[config.mk]
export PLATFORM = ihp-sg13g2
export DESIGN_NAME = jtframe_spi_dwnld_host
export DESIGN_NICKNAME = d
export VERILOG_FILES = /design/src/rtl/jtframe_spi_dwnld_host.sv
export SDC_FILE = /design/constraint.sdc
export NUM_CORES = 1
export LEC_CHECK = 0
export ABC_AREA = 0
export BUFFER_PORTS_ARGS = -buffer_cell sg13g2_buf_4
export CORE_UTILIZATION = 30
export CTS_BUF_LIST = sg13g2_buf_8 sg13g2_buf_16
export DETAILED_ROUTE_END_ITERATION = 7
export SLEW_MARGIN = 0
export SYNTH_ARGS = -nofsm -noshare
export SYNTH_HDL_FRONTEND = slang
export SYNTH_SLANG_ARGS = --single-unit
[constraint.sdc]
create_clock -name clk -period 1.2 [get_ports clk]
set_input_delay 0.12 -clock clk [delete_from_list [all_inputs] [get_ports clk]]
set_output_delay 0.12 -clock clk [all_outputs]
set_load 0.1 [all_outputs]
[src/rtl/jtframe_spi_dwnld_host.sv]
`default_nettype none
// +----------------------------------------------------------------------------+
// | Module   : jtframe_spi_dwnld_host                                          |
// | Function : SPI master that pushes a ROM file into the data_io SPI slave     |
// |            (file index, download start, data, download end transactions). |
// |            JTFRAME_SPI_HOST_RDBACK_EN adds a MISO read-back byte port.      |
// | Revision : 1.0 - initial release                                           |
// +----------------------------------------------------------------------------+
module jtframe_spi_dwnld_host #(
    parameter int CLKDIV = 4,
    parameter int LENW   = 25
) (
    input  logic            clk,
    input  logic            rst_n,
    input  logic            start,
    input  logic [7:0]      file_idx,
    input  logic [LENW-1:0] len,
    input  logic [7:0]      din,
    input  logic            din_valid,
    output logic            din_ready,
    output logic            busy,
    output logic            done,
    output logic            spi_sck,
    output logic            spi_ss2,
    output logic            spi_di,
    input  logic            spi_do
`ifdef JTFRAME_SPI_HOST_RDBACK_EN
    ,
    output logic [7:0]      rd_data,
    output logic            rd_valid
`endif
);

    localparam int                 c_TMR_W    = $clog2(4*CLKDIV);
    localparam logic [c_TMR_W-1:0] c_TMR_ONE  = c_TMR_W'(1);
    localparam logic [c_TMR_W-1:0] c_HALF_END = c_TMR_W'(CLKDIV-1);
    localparam logic [c_TMR_W-1:0] c_GAP_END  = c_TMR_W'(4*CLKDIV-1);

    localparam logic [2:0] c_ST_IDLE  = 3'd0;
    localparam logic [2:0] c_ST_SEL   = 3'd1;
    localparam logic [2:0] c_ST_LOAD  = 3'd2;
    localparam logic [2:0] c_ST_SHIFT = 3'd3;
    localparam logic [2:0] c_ST_DESEL = 3'd4;
    localparam logic [2:0] c_ST_GAP   = 3'd5;
    localparam logic [2:0] c_ST_DONE  = 3'd6;

    logic [2:0]         r_state, w_state_nx;
    logic [c_TMR_W-1:0] r_tmr, w_tmr_nx;
    logic [2:0]         r_bit, w_bit_nx;
    logic               r_phase, w_phase_nx;
    logic [7:0]         r_shift, w_shift_nx;
    logic [1:0]         r_trans, w_trans_nx;
    logic               r_cmd_sent, w_cmd_sent_nx;
    logic [LENW-1:0]    r_cnt, w_cnt_nx;
    logic [7:0]         r_file, w_file_nx;
    logic               r_di, w_di_nx;
    logic               r_sck, r_ss2, r_busy, r_done, r_din_ready;
    logic               w_sck_nx, w_ss2_nx, w_busy_nx, w_done_nx, w_din_ready_nx;
    logic [7:0]         w_cmd_byte, w_arg_byte;
    logic               w_is_data, w_more, w_rise;

    // Command/argument byte of the current transaction
    always_comb begin
        w_cmd_byte = 8'h55;
        w_arg_byte = 8'h00;
        case (r_trans)
            2'd0:    begin w_cmd_byte = 8'h53; w_arg_byte = r_file; end
            2'd1:    begin w_cmd_byte = 8'h55; w_arg_byte = 8'hFF;  end
            2'd2:    begin w_cmd_byte = 8'h54; w_arg_byte = 8'h00;  end
            default: begin w_cmd_byte = 8'h55; w_arg_byte = 8'h00;  end
        endcase
    end

    assign w_is_data = (r_trans == 2'd2) && r_cmd_sent;
    assign w_more    = (r_trans == 2'd2) ? (r_cnt != '0) : !r_cmd_sent;

    always_comb begin
        w_state_nx    = r_state;
        w_tmr_nx      = r_tmr;
        w_bit_nx      = r_bit;
        w_phase_nx    = r_phase;
        w_shift_nx    = r_shift;
        w_trans_nx    = r_trans;
        w_cmd_sent_nx = r_cmd_sent;
        w_cnt_nx      = r_cnt;
        w_file_nx     = r_file;
        w_di_nx       = r_di;
        w_rise        = 1'b0;
        case (r_state)
            c_ST_IDLE: begin
                if (start) begin
                    w_state_nx    = c_ST_SEL;
                    w_file_nx     = file_idx;
                    w_cnt_nx      = len;
                    w_trans_nx    = 2'd0;
                    w_cmd_sent_nx = 1'b0;
                end
            end
            c_ST_SEL: w_state_nx = c_ST_LOAD;
            c_ST_LOAD: begin
                w_tmr_nx   = '0;
                w_bit_nx   = 3'd0;
                w_phase_nx = 1'b0;
                if (!w_is_data) begin
                    w_shift_nx = r_cmd_sent ? w_arg_byte : w_cmd_byte;
                    w_di_nx    = w_shift_nx[7];
                    w_state_nx = c_ST_SHIFT;
                end else if (din_valid && r_din_ready) begin
                    w_shift_nx = din;
                    w_di_nx    = din[7];
                    w_cnt_nx   = r_cnt - LENW'(1);
                    w_state_nx = c_ST_SHIFT;
                end
            end
            c_ST_SHIFT: begin
                if (r_tmr != c_HALF_END) begin
                    w_tmr_nx = r_tmr + c_TMR_ONE;
                end else begin
                    w_tmr_nx   = '0;
                    w_phase_nx = ~r_phase;
                    if (!r_phase) begin
                        w_rise = 1'b1;
                    end else if (r_bit != 3'd7) begin
                        w_bit_nx   = r_bit + 3'd1;
                        w_shift_nx = {r_shift[6:0], 1'b0};
                        w_di_nx    = r_shift[6];
                    end else begin
                        w_cmd_sent_nx = 1'b1;
                        w_state_nx    = w_more ? c_ST_LOAD : c_ST_DESEL;
                    end
                end
            end
            c_ST_DESEL: begin
                if (r_tmr != c_HALF_END) begin
                    w_tmr_nx = r_tmr + c_TMR_ONE;
                end else begin
                    w_tmr_nx   = '0;
                    w_state_nx = c_ST_GAP;
                end
            end
            c_ST_GAP: begin
                if (r_tmr != c_GAP_END) begin
                    w_tmr_nx = r_tmr + c_TMR_ONE;
                end else begin
                    w_tmr_nx = '0;
                    if (r_trans == 2'd3) begin
                        w_state_nx = c_ST_DONE;
                    end else begin
                        w_trans_nx    = r_trans + 2'd1;
                        w_cmd_sent_nx = 1'b0;
                        w_state_nx    = c_ST_SEL;
                    end
                end
            end
            c_ST_DONE: w_state_nx = c_ST_IDLE;
            default:   w_state_nx = c_ST_IDLE;
        endcase
    end

    // Outputs are registered from the next state so they line up with it
    always_comb begin
        w_ss2_nx       = !((w_state_nx == c_ST_SEL)   || (w_state_nx == c_ST_LOAD) ||
                           (w_state_nx == c_ST_SHIFT) || (w_state_nx == c_ST_DESEL));
        w_sck_nx       = (w_state_nx == c_ST_SHIFT) && w_phase_nx;
        w_busy_nx      = (w_state_nx != c_ST_IDLE) && (w_state_nx != c_ST_DONE);
        w_done_nx      = (w_state_nx == c_ST_DONE);
        w_din_ready_nx = (w_state_nx == c_ST_LOAD) && (w_trans_nx == 2'd2) && w_cmd_sent_nx;
    end

    always_ff @(posedge clk or negedge rst_n) begin
        if (!rst_n) begin
            r_state     <= c_ST_IDLE;
            r_tmr       <= '0;
            r_bit       <= 3'd0;
            r_phase     <= 1'b0;
            r_shift     <= 8'h00;
            r_trans     <= 2'd0;
            r_cmd_sent  <= 1'b0;
            r_cnt       <= '0;
            r_file      <= 8'h00;
            r_di        <= 1'b0;
            r_sck       <= 1'b0;
            r_ss2       <= 1'b1;
            r_busy      <= 1'b0;
            r_done      <= 1'b0;
            r_din_ready <= 1'b0;
        end else begin
            r_state     <= w_state_nx;
            r_tmr       <= w_tmr_nx;
            r_bit       <= w_bit_nx;
            r_phase     <= w_phase_nx;
            r_shift     <= w_shift_nx;
            r_trans     <= w_trans_nx;
            r_cmd_sent  <= w_cmd_sent_nx;
            r_cnt       <= w_cnt_nx;
            r_file      <= w_file_nx;
            r_di        <= w_di_nx;
            r_sck       <= w_sck_nx;
            r_ss2       <= w_ss2_nx;
            r_busy      <= w_busy_nx;
            r_done      <= w_done_nx;
            r_din_ready <= w_din_ready_nx;
        end
    end

    assign spi_sck   = r_sck;
    assign spi_ss2   = r_ss2;
    assign spi_di    = r_di;
    assign busy      = r_busy;
    assign done      = r_done;
    assign din_ready = r_din_ready;

`ifdef JTFRAME_SPI_HOST_RDBACK_EN
    logic [7:0] r_rx;
    logic [7:0] r_rd_data;
    logic       r_rd_valid;

    // MISO is captured on the same clock edge that raises SCK
    always_ff @(posedge clk or negedge rst_n) begin
        if (!rst_n) begin
            r_rx       <= 8'h00;
            r_rd_data  <= 8'h00;
            r_rd_valid <= 1'b0;
        end else begin
            r_rd_valid <= 1'b0;
            if (w_rise) begin
                r_rx <= {r_rx[6:0], spi_do};
                if (r_bit == 3'd7) begin
                    r_rd_data  <= {r_rx[6:0], spi_do};
                    r_rd_valid <= 1'b1;
                end
            end
        end
    end

    assign rd_data  = r_rd_data;
    assign rd_valid = r_rd_valid;
`else
    logic w_unused_inputs;
    assign w_unused_inputs = spi_do ^ w_rise;
`endif

endmodule
`default_nettype wire

After elaboration in Yosys (flattened, before gate mapping) --
Cells that the tools add are included.
Cells by class: add/subtract/negate cells 4, multipliers 0, div/mod/pow operators 0, order comparisons 0, equal/unequal tests 25, shift-type cells 0, mux-type cells 51, bitwise logic cells 1, reductions and logical operators 23
Operators with widths (count):
- 2-to-1 mux 25 bit | 3
- one-hot mux 25 bit (2 select lines) | 1
- 2-to-1 mux 3 bit | 13
- 2-to-1 mux 7 bit | 5
- nonzero test 25 bit | 1
- subtractor 25 x 1 -> 25 bit, second input constant | 1
- one-hot mux 3 bit (6 select lines) | 1
- one-hot mux 8 bit (2 select lines) | 1
- one-hot mux 7 bit (2 select lines) | 1
- 2-to-1 mux 1 bit | 13
- equality test 3 x 2 -> 1 bit, second input constant | 4
- equality test 3 bit, second input constant | 4
- != test 2 bit, second input constant | 6
- one-hot mux 3 bit (2 select lines) | 2
- one-hot mux 4 bit (3 select lines) | 1
- != test 3 bit, second input constant | 3
- 2-to-1 mux 4 bit | 2
- 2-to-1 mux 8 bit | 1
- AND reduction 4 bit | 2
- equality test 2 bit, second input constant | 3
- equality test 3 x 1 -> 1 bit, second input constant | 2
- logical AND 1 bit | 6
- 2-to-1 mux 2 bit | 3
- nonzero test 3 bit | 2
- 18 further kinds | 23
Storage, ports and cells: register bits 60, bits in latches 0, memory bits (writable) 0, ROM bits 0, word-level logic and storage cells 119, memories 0

Logic depth before layout (Yosys ltp) --
Gate-level depths: netlist (run 1).
depth after elaboration 12, gate-level depth with buffers 9, depth with buffers taken out 6

Worst setup path after synthesis (run 1) --
OpenSTA, ideal clock, no wires.
path type reg-to-reg, from reg r_din_ready, in the netlist din_ready, to reg r_cnt[19], setup time 0.128 ns, data arrival time 1.226 ns, data required time 1.072 ns, setup slack -0.154 ns, cell stages (with the launch flop) 8, path buffers 2, period minus slack after synthesis 1.354 ns, path through dfrbpq_1 -> and2_1 -> nand3_1 -> o21ai_1 -> buf_2 -> buf_2 -> o21ai_1 -> a22oi_1
On the way: word-level cells in the longest chain between the ends 3
Ends and longest elaborated chain:
- from (decl) | RTL line 57 | logic r_sck, r_ss2, r_busy, r_done, r_din_ready;
- from (signal assigned) | RTL line 202 | r_din_ready <= w_din_ready_nx;
- logical AND 1 bit | RTL line 108 | end else if (din_valid && r_din_ready) begin
- != test 2 bit (no source line)
- AND reduction 4 bit (no source line)
- to (signal assigned) | RTL line 195 | r_cnt <= w_cnt_nx;
- to (decl) | RTL line 54 | logic [LENW-1:0] r_cnt, w_cnt_nx;
No other way between the ends. A chain may end at the register's enable or synchronous reset.

Worst setup path in the final report (run 1) --
from reg r_cnt[0], to reg r_cnt[22]
On the way: word-level cells in the longest chain between the ends 4
Ends and longest elaborated chain:
- subtractor 25 x 1 -> 25 bit | RTL line 111 | w_cnt_nx = r_cnt - LENW'(1);
- 2-to-1 mux 25 bit | RTL line 108
- 2-to-1 mux 25 bit | RTL line 104 | if (!w_is_data) begin
- one-hot mux 25 bit (2 select lines) | RTL line 89 | case (r_state)
No other way between the ends. The select of a mux whose other input is x is not followed.

==> results.json, run 1 <==
{
  "rr_worst_depth": 7,
  "n_tap_cell": 0,
  "vias": 3720,
  "fin_skew_ns": 0.00905,
  "grt-ovfl-total": 0,
  "cp-endpoint": "r_cnt[22]$_DFFE_PN0P_",
  "critPathKind": "reg -> reg",
  "antenna_found_initial": 0,
  "place_congestion": 0.506,
  "firstDrtPassIters": 4,
  "post-route-util_pct": 44.1,
  "arrival_ns": 1.39,
  "slew_headroom_pct": 90.3,
  "worst_slew_pin_slew_ns": 0.243,
  "core-area_sq_mm": 0.0211,
  "cts_tree": "built",
  "hold_path.class": "in -> async",
  "syn_area_sq_mm": 0.00652,
  "ys.flop_type": "dfrbpq_1",
  "drv_cap": 0,
  "ys_ff_latch": 60,
  "vias_per_cell": 6.00,
  "fin_crit_sh_pct": 102,
  "outcome": "finished, violations left",
  "syn-num-nets": 480,
  "peakVddDrop_uv": 9410,
  "setup_ws_ns": -0.0278,
  "antenna_cells": 0,
  "yosys-top-cells-area": "dfrbpq_1 (45%), o21ai_1 (9.0%), a21oi_1 (4.3%)",
  "layout_common_cells": "buf_1 (94), o21ai_1 (65), buf_4 (54), dfrbpq_1 (51), inv_1 (46)",
  "num_rows": 38,
  "cp-start-kind": "flip-flop",
  "drive_above_1_share_pct": 24.2,
  "required_ns": 1.36,
  "wl_metal4_um": 512,
  "crit_path_start": "r_cnt[0]$_DFFE_PN0P_",
  "start_util_pct": 30.9,
  "wire_per_inst_um": 23.9,
  "htreeDepth": 4,
  "nNetsFinal": 653,
  "ys_warn_count": 1,
  "setup_viol": 5,
  "grt_usage_pct": 5.86,
  "end_kind": "flip-flop",
  "io_buffers": 50,
  "grt_pass1_wl_um": 22700,
  "regArea_sq_mm": 0.00296,
  "synth.avg_cell_area_sq_um": 15.0,
  "synth-seq-area-share_pct": 45.1,
  "numCtsBuffers": 17,
  "rsz0062_at_grt": "true",
  "layout_commonest_cell": "buf_1",
  "period_needed_ns": 1.23,
  "design.die.area_sq_mm": 0.0333,
  "die_y_um": 182,
  "total_power_mw": 5.64,
  "routed-wl-metal3_um": 6600,
  "path_max_fanout": 5,
  "violations": "fanout limit, setup timing",
  "fmax_mhz": 814,
  "rrSetupSlack_ns": -0.03,
  "antenna_left": 0,
  "finalMaxSlewViolations": 0,
  "power_density_mw_per_mm2": 607,
  "drv_fanout": 1,
  "reg2reg_to": "r_cnt[22]$_DFFE_PN0P_",
  "power_leakage_nw": 810,
  "grt_max_degree": 17,
  "synth_top_area_cell": "dfrbpq_1",
  "hold_violations": 0,
  "r2r_start": "r_cnt[0]$_DFFE_PN0P_",
  "fillers": 1272,
  "grt_pass1_vias": 3757,
  "ios": 52,
  "drt_iter0_markers": 172,
  "clk_pin_slew_worst_paths_ns": 0.03,
  "synth_top_area_share_pct": 45.1,
  "drt-total-wl_um": 14800,
  "final.setup.tns_ns": -0.0790,
  "die-width_um": 182,
  "clock_tree.root_cell": "buf_8",
  "netlist_instances": 434,
  "numClockSinks": 60,
  "multi_input_area_sq_mm": 0.00326,
  "syn_to_final_growth_pct": 42.6,
  "dp_hpwl_um": 11100,
  "clk_path_buf_depth": 2,
  "wl_metal2_um": 7700,
  "drc_errors": 0,
  "ys_types": 32,
  "clock_latency_ns": 0.29
}
power by group:
part	switching, mW	internal [mW]	total [mW]
sequential	0.00808	2.63	2.63
clock	0.805	2.03	2.83
combinational	0.0630	0.111	0.174
total	0.876	4.77	5.64
metal layers:
metal | part of all wire (%) | global-route usage (%)
Metal5 | 0.081 | 0
Metal4 | 3.5 | 0
Metal3 | 45 | 9.59
Metal2 | 52 | 14.3
cell type report:
type	instances	area share, %
inverters	31	1.82
flip-flops and latches	60	31.8
clock buffers	17	8.06
multi-input cells	309	35.0
clock inverters	15	0.878
repair buffers	188	22.4
worst min path at each step:
stage / slack (ns) / from / depth (start not counted) / to
after floorplan: 0.22 / rst_n / 0 / busy$_DFF_PN0_
after global placement: 0.28 / file_idx[7] / 3 / r_file[7]$_DFFE_PN0P_
after detailed placement: 0.28 / file_idx[3] / 3 / r_file[3]$_DFFE_PN0P_
after CTS: 0.002 / rst_n / 1 / r_cnt[19]$_DFFE_PN0P_
after global routing: 0.001 / rst_n / 1 / r_cnt[19]$_DFFE_PN0P_
final: 0.02 / rst_n / 1 / r_cnt[19]$_DFFE_PN0P_
timing repair:
action	in CTS	in global routing
setup buffers	7	19
endpoints found under the setup margin	17	40
gates resized for setup	8	54
hold endpoints to repair	5	3
hold buffers	5	3
pin swaps	13	26
logic make-up (layout without fill, tap and decap cells):
family	Yosys count	in the layout	synth area share, %
simple gates	162	162	23.3
xor+xnor	4	4	0.891
buf+inv	65	251	7.32
flops	60	60	45.1
compound gates	128	128	19.2
mux	15	15	4.18
sequential cells by signal (all words and copies together), names as in the netlist, 2 cells and up:
| signal | flops |
|---|---|
| r_cnt | 25 |
| r_tmr | 4 |
| r_state | 3 |
| r_bit | 3 |
| r_shift | 7 |
| r_trans | 2 |
| r_file | 8 |
critical path: stages (launching register included):
cell and delay [ns]:
dfrbpq_2 0.18, nor3_2 0.14, nand4_1 0.17, buf_4 0.13, or2_1 0.12, or4_1 0.18, a21o_1 0.12, a22oi_1 0.07
metrics by stage:
| step | hold slack [ns] | cell area [sq um] | instances | setup slack (ns) |
|---|---|---|---|---|
| CTS | 0.00209 | 8850 | 599 | -0.0354 |
| global route | 0.00136 | 9300 | 620 | -0.123 |
| global placement | 0.281 | 7850 | 555 | -0.0352 |
| detailed placement | 0.283 | 7850 | 555 | -0.0578 |
| floorplan | 0.216 | 6560 | 434 | -0.0687 |
| finish | 0.0184 | 9300 | 620 | -0.0278 |
Yosys cell counts (all sizes together) (9+ instances only):
library cell	n
buf	34
dfrbpq	60
inv	31
a21o	9
o21ai	65
nand4	9
a22oi	18
nor2	27
nor3	19
a21oi	31
nand2	36
mux2	15
nand2b	14
nand3	16
Power figures use the tool's default switching activity.
==> run 2: changes to the inputs <==
CTS_BUF_LIST = sg13g2_buf_4   (was sg13g2_buf_8 sg13g2_buf_16)
==> results.json, run 2 (synthesized netlist as in run 1, its figures left out) <==
{
  "slew_headroom_pct": 90.6,
  "peakVddDrop_uv": 7010,
  "wl_metal4_um": 495,
  "layout_common_cells": "buf_1 (89), buf_4 (73), o21ai_1 (65), dfrbpq_1 (49), inv_1 (46)",
  "start_util_pct": 30.9,
  "wl_metal2_um": 7310,
  "antenna_cells": 0,
  "drive_above_1_share_pct": 22.9,
  "rsz0062_at_grt": "true",
  "clock_latency_ns": 0.28,
  "multi_input_area_sq_mm": 0.00320,
  "swShare_pct": 15.7,
  "arrival_ns": 1.41,
  "cts_tree": "built",
  "drv_cap": 0,
  "num_rows": 38,
  "dp_hpwl_um": 11100,
  "io_buffers": 50,
  "hold_violations": 0,
  "largestRegisters": "r_cnt x25, r_file x8, r_shift x7",
  "design_area_sq_mm": 0.00870,
  "p_clk_share_pct": 28.1,
  "fin_skew_ns": 0.0108,
  "routed-wl-metal3_um": 6620,
  "required_ns": 1.35,
  "postPlaceCellArea_sq_mm": 0.00785,
  "firstDrtPassIters": 4,
  "clk_path_buf_depth": 2,
  "grt_pass1_vias": 3744,
  "grt-ovfl-total": 0,
  "fin_crit_sh_pct": 105,
  "holdWs_ns": 0.0516,
  "place_congestion": 0.506,
  "syn_to_final_growth_pct": 33.4,
  "worst_slew_pin_slew_ns": 0.236,
  "vias_per_cell": 5.95,
  "vias": 3661,
  "p_seq_share_pct": 67.4,
  "layout_commonest_cell": "buf_1",
  "ios": 52,
  "post-route-util_pct": 41.2,
  "core-area_sq_mm": 0.0211,
  "outcome": "finished, violations left",
  "antenna_found_initial": 0,
  "p_comb_share_pct": 4.5,
  "hold_path.class": "in -> reg",
  "slowest_delay_ns": 0.19,
  "place_ws_ns": -0.0578,
  "setup_ws_ns": -0.0620,
  "drt_iter0_markers": 172,
  "slowest_stage": "dfrbpq_2",
  "finalMaxSlewViolations": 0,
  "power_leakage_nw": 829,
  "fillers": 1320,
  "violations": "fanout limit, setup timing",
  "nNetsFinal": 648,
  "drv_fanout": 1,
  "die_y_um": 182,
  "path_max_fanout": 5,
  "crit_chain": "nor4_2 -> nand4_1 -> buf_4 -> or2_1 -> or4_1 -> a21o_1 -> a22oi_1",
  "period_needed_ns": 1.26,
  "end_kind": "flip-flop",
  "grt_pass1_wl_um": 22700,
  "critPathKind": "reg -> reg",
  "fmax_mhz": 792,
  "drt-total-wl_um": 14400,
  "max_flop_register": "r_cnt",
  "rrSetupSlack_ns": -0.06,
  "drc_errors": 0,
  "grt_usage_pct": 5.83,
  "die-width_um": 182,
  "largest_reg_flops": 25,
  "top_layer": "Metal4",
  "p_switching_mw": 0.611,
  "clock_tree.root_cell": "buf_4",
  "p_int_mw": 3.29,
  "numClockSinks": 60,
  "power_density_mw_per_mm2": 448,
  "setup_viol": 10,
  "clk_pin_slew_worst_paths_ns": 0.04,
  "cp-start-kind": "flip-flop",
  "htreeDepth": 4,
  "numCtsBuffers": 17,
  "wire_per_inst_um": 23.5,
  "regArea_sq_mm": 0.00296,
  "design.die.area_sq_mm": 0.0333,
  "antenna_left": 0,
  "grt_max_degree": 17,
  "n_tap_cell": 0
}
==> run 2: worst paths after layout <==
kind / depth (start not counted) / end / startpoint
hold / removal: 3 / r_cnt[12]$_DFFE_PN0P_ / len[12]
setup / recovery: 7 / r_cnt[22]$_DFFE_PN0P_ / r_cnt[6]$_DFFE_PN0P_
max in group asynchronous: 4 / r_cnt[21]$_DFFE_PN0P_ / rst_n
min in group asynchronous: 2 / r_cnt[19]$_DFFE_PN0P_ / rst_n
setup reg to reg: 7 / r_cnt[22]$_DFFE_PN0P_ / r_cnt[6]$_DFFE_PN0P_
hold reg to reg: 2 / r_bit[2]$_DFFE_PN0P_ / r_bit[2]$_DFFE_PN0P_
==> run 2: layout make-up <==
class                           instances  share of cell area, %
Inverter                               31                   1.94
Clock inverter                         15                  0.939
Clock buffer                           17                   2.84
Timing Repair Buffer                  183                   23.4
Multi-Input combinational cell        309                   36.8
Sequential cell                        60                   34.0
==> run 2: power groups by stage <==
stage               combinational, mW  sequential [mW]  clock (mW)
finish                          0.175             2.63        1.09
global route                    0.190             2.63        1.22
CTS                             0.165             2.62        1.12
detailed placement              0.158             2.65           0
global placement                0.156             2.65           0
floorplan                      0.0309             2.65           0
==> run 2: routing by layer <==
layer   vias to the layer above  GRT usage [%]
Metal2                     1653           13.9
Metal5                        -              0
Metal4                        0          0.162
Metal1                     1920              -
Metal3                       88           9.69
==> run 2: timing repair <==
| action | CTS | global route |
|---|---|---|
| pin swaps | 8 | 17 |
| setup buffers | 8 | 12 |
| hold buffers | 3 | 6 |
| gates resized for setup | 9 | 42 |
| endpoints found under the setup margin | 18 | 40 |
| hold endpoints to repair | 3 | 6 |
==> run 2: critical path: cells and delay by family, from the launching register on <==
kind / cells / cell delay, ns
buf+inv: 1 / 0.13
flops: 1 / 0.19
compound gates: 2 / 0.19
simple gates: 4 / 0.63
==> run 2: through the flow <==
stage	setup TNS (ns)	cells	total power [mW]
2_1_floorplan	-0.0860	434	2.68
3_3_place_gp	-0.140	555	2.81
3_5_place_dp	-0.270	555	2.81
4_1_cts	-0.155	598	3.91
5_1_grt	-2.13	615	4.03
6_report	-0.238	615	3.90
==> run 3: changes to the inputs <==
PLACE_DENSITY_LB_ADDON = 0.15   (was unset)
SLEW_MARGIN = 20   (was 0)
==> results.json, run 3 (synthesized netlist as in run 1, its figures left out) <==
{
  "outcome": "finished, violations left",
  "violations": "fanout limit, setup timing",
  "cts_tree": "built",
  "finalMaxSlewViolations": 0,
  "fillers": 1367,
  "grt_busiest_layer": "Metal2",
  "antenna_cells": 0,
  "design.die.area_sq_mm": 0.0333,
  "cp-start-kind": "flip-flop",
  "ios": 52,
  "drv_cap": 0,
  "grt-ovfl-total": 0,
  "grt_max_degree": 17,
  "setup_viol": 10,
  "power_leakage_nw": 810,
  "antenna_left": 0,
  "worst_slew_pin_slew_ns": 0.227,
  "peakVddDrop_uv": 20800,
  "wl_metal2_um": 8280,
  "die_y_um": 182,
  "hold_violations": 0,
  "dp_hpwl_um": 11300,
  "syn_to_final_growth_pct": 35.2,
  "grt_pass1_vias": 3781,
  "critPathKind": "reg -> reg",
  "die-width_um": 182,
  "start_util_pct": 30.9,
  "num_rows": 38,
  "numClockSinks": 60,
  "clk_path_buf_depth": 2,
  "grt_use_metal2_pct": 15.5,
  "vias_per_cell": 5.81,
  "path_max_fanout": 4,
  "antenna_found_initial": 0,
  "rsz0062_at_grt": "true",
  "final.setup.tns_ns": -0.151,
  "clk_pin_slew_worst_paths_ns": 0.05,
  "hold_path.class": "in -> reg",
  "post-route-util_pct": 41.8,
  "rrSetupSlack_ns": -0.05,
  "firstDrtPassIters": 4,
  "fin_skew_ns": 0.0129,
  "wl_metal4_um": 291,
  "holdWs_ns": 0.0313,
  "max_flop_register": "r_cnt",
  "largest_reg_flops": 25,
  "fin_crit_sh_pct": 104,
  "end_kind": "flip-flop",
  "wire_per_inst_um": 23.7,
  "largestRegisters": "r_cnt x25, r_file x8, r_shift x7",
  "total_power_mw": 3.92,
  "n_tap_cell": 0,
  "layout_commonest_cell": "buf_1",
  "core-area_sq_mm": 0.0211,
  "fmax_mhz": 801,
  "clock_latency_ns": 0.30,
  "grt_usage_pct": 6.16,
  "numCtsBuffers": 17,
  "arrival_ns": 1.42,
  "vias": 3644,
  "drt_iter0_markers": 145,
  "grt_use_metal3_pct": 9.73,
  "required_ns": 1.37,
  "drc_errors": 0,
  "place_ws_ns": -0.0613,
  "place_congestion": 0.478,
  "period_needed_ns": 1.25,
  "htreeDepth": 4,
  "power_density_mw_per_mm2": 445,
  "drt-total-wl_um": 14900,
  "grt_pass1_wl_um": 23500,
  "slew_headroom_pct": 90.9,
  "clock_tree.root_cell": "buf_4",
  "layout_common_cells": "buf_1 (93), buf_4 (77), o21ai_1 (65), dfrbpq_1 (53), inv_1 (45)",
  "use_metal4_pct": 0,
  "io_buffers": 50,
  "drive_above_1_share_pct": 24.1,
  "nNetsFinal": 660,
  "setup_ws_ns": -0.0483,
  "drv_fanout": 1,
  "routed-wl-metal3_um": 6290
}
run 3: cell type report:
type	instances	area, sq um	share of cell area [%]
Clock buffer	17	247	2.80
Timing Repair Buffer	195	2120	24.0
Clock inverter	15	81.6	0.926
Sequential cell	60	2950	33.5
Multi-Input combinational cell	309	3240	36.8
Inverter	31	174	1.98
run 3: worst paths after layout:
check	start	cells past startpoint	endpoint
max	r_cnt[6]$_DFFE_PN0P_	7	r_cnt[22]$_DFFE_PN0P_
min	file_idx[1]	2	r_file[1]$_DFFE_PN0P_
max reg2reg	r_cnt[6]$_DFFE_PN0P_	7	r_cnt[22]$_DFFE_PN0P_
min reg2reg	r_shift[6]$_DFFE_PN0P_	2	r_shift[6]$_DFFE_PN0P_
max in group asynchronous	rst_n	3	r_shift[6]$_DFFE_PN0P_
min in group asynchronous	rst_n	1	r_cnt[11]$_DFFE_PN0P_
run 3: power breakdown:
group | total (mW) | internal, mW | switching [mW]
registers | 2.62 | 2.62 | 0.00772
clock network | 1.12 | 0.553 | 0.569
logic | 0.172 | 0.109 | 0.0624
run 3: metal layers:
metal,share of wire (%),vias up
Metal3,42,64
Metal1,-,1950
Metal4,2.0,0
Metal2,56,1630
Metal5,0,-
run 3: worst max-delay path, cell delays in order (launching register included):
cell and delay (ns):
dfrbpq_2 0.19, nor4_2 0.19, nand4_1 0.15, buf_4 0.12
or2_1 0.11, or4_1 0.19, a21o_1 0.12, a22oi_1 0.07
run 3: metrics by stage:
stage	instances	cell area, sq um
finish	627	8810
global route	627	8810
CTS	607	8420
detailed placement	566	7960
global placement	566	7960
floorplan	434	6560
run 3: what timing repair did:
action / in CTS / in global routing
setup endpoints to repair: 22 / 41
endpoints found under the hold margin: 3 / 5
gates resized for setup: 9 / 42
hold buffers: 3 / 5
setup buffers: 6 / 15
pin swaps: 10 / 36
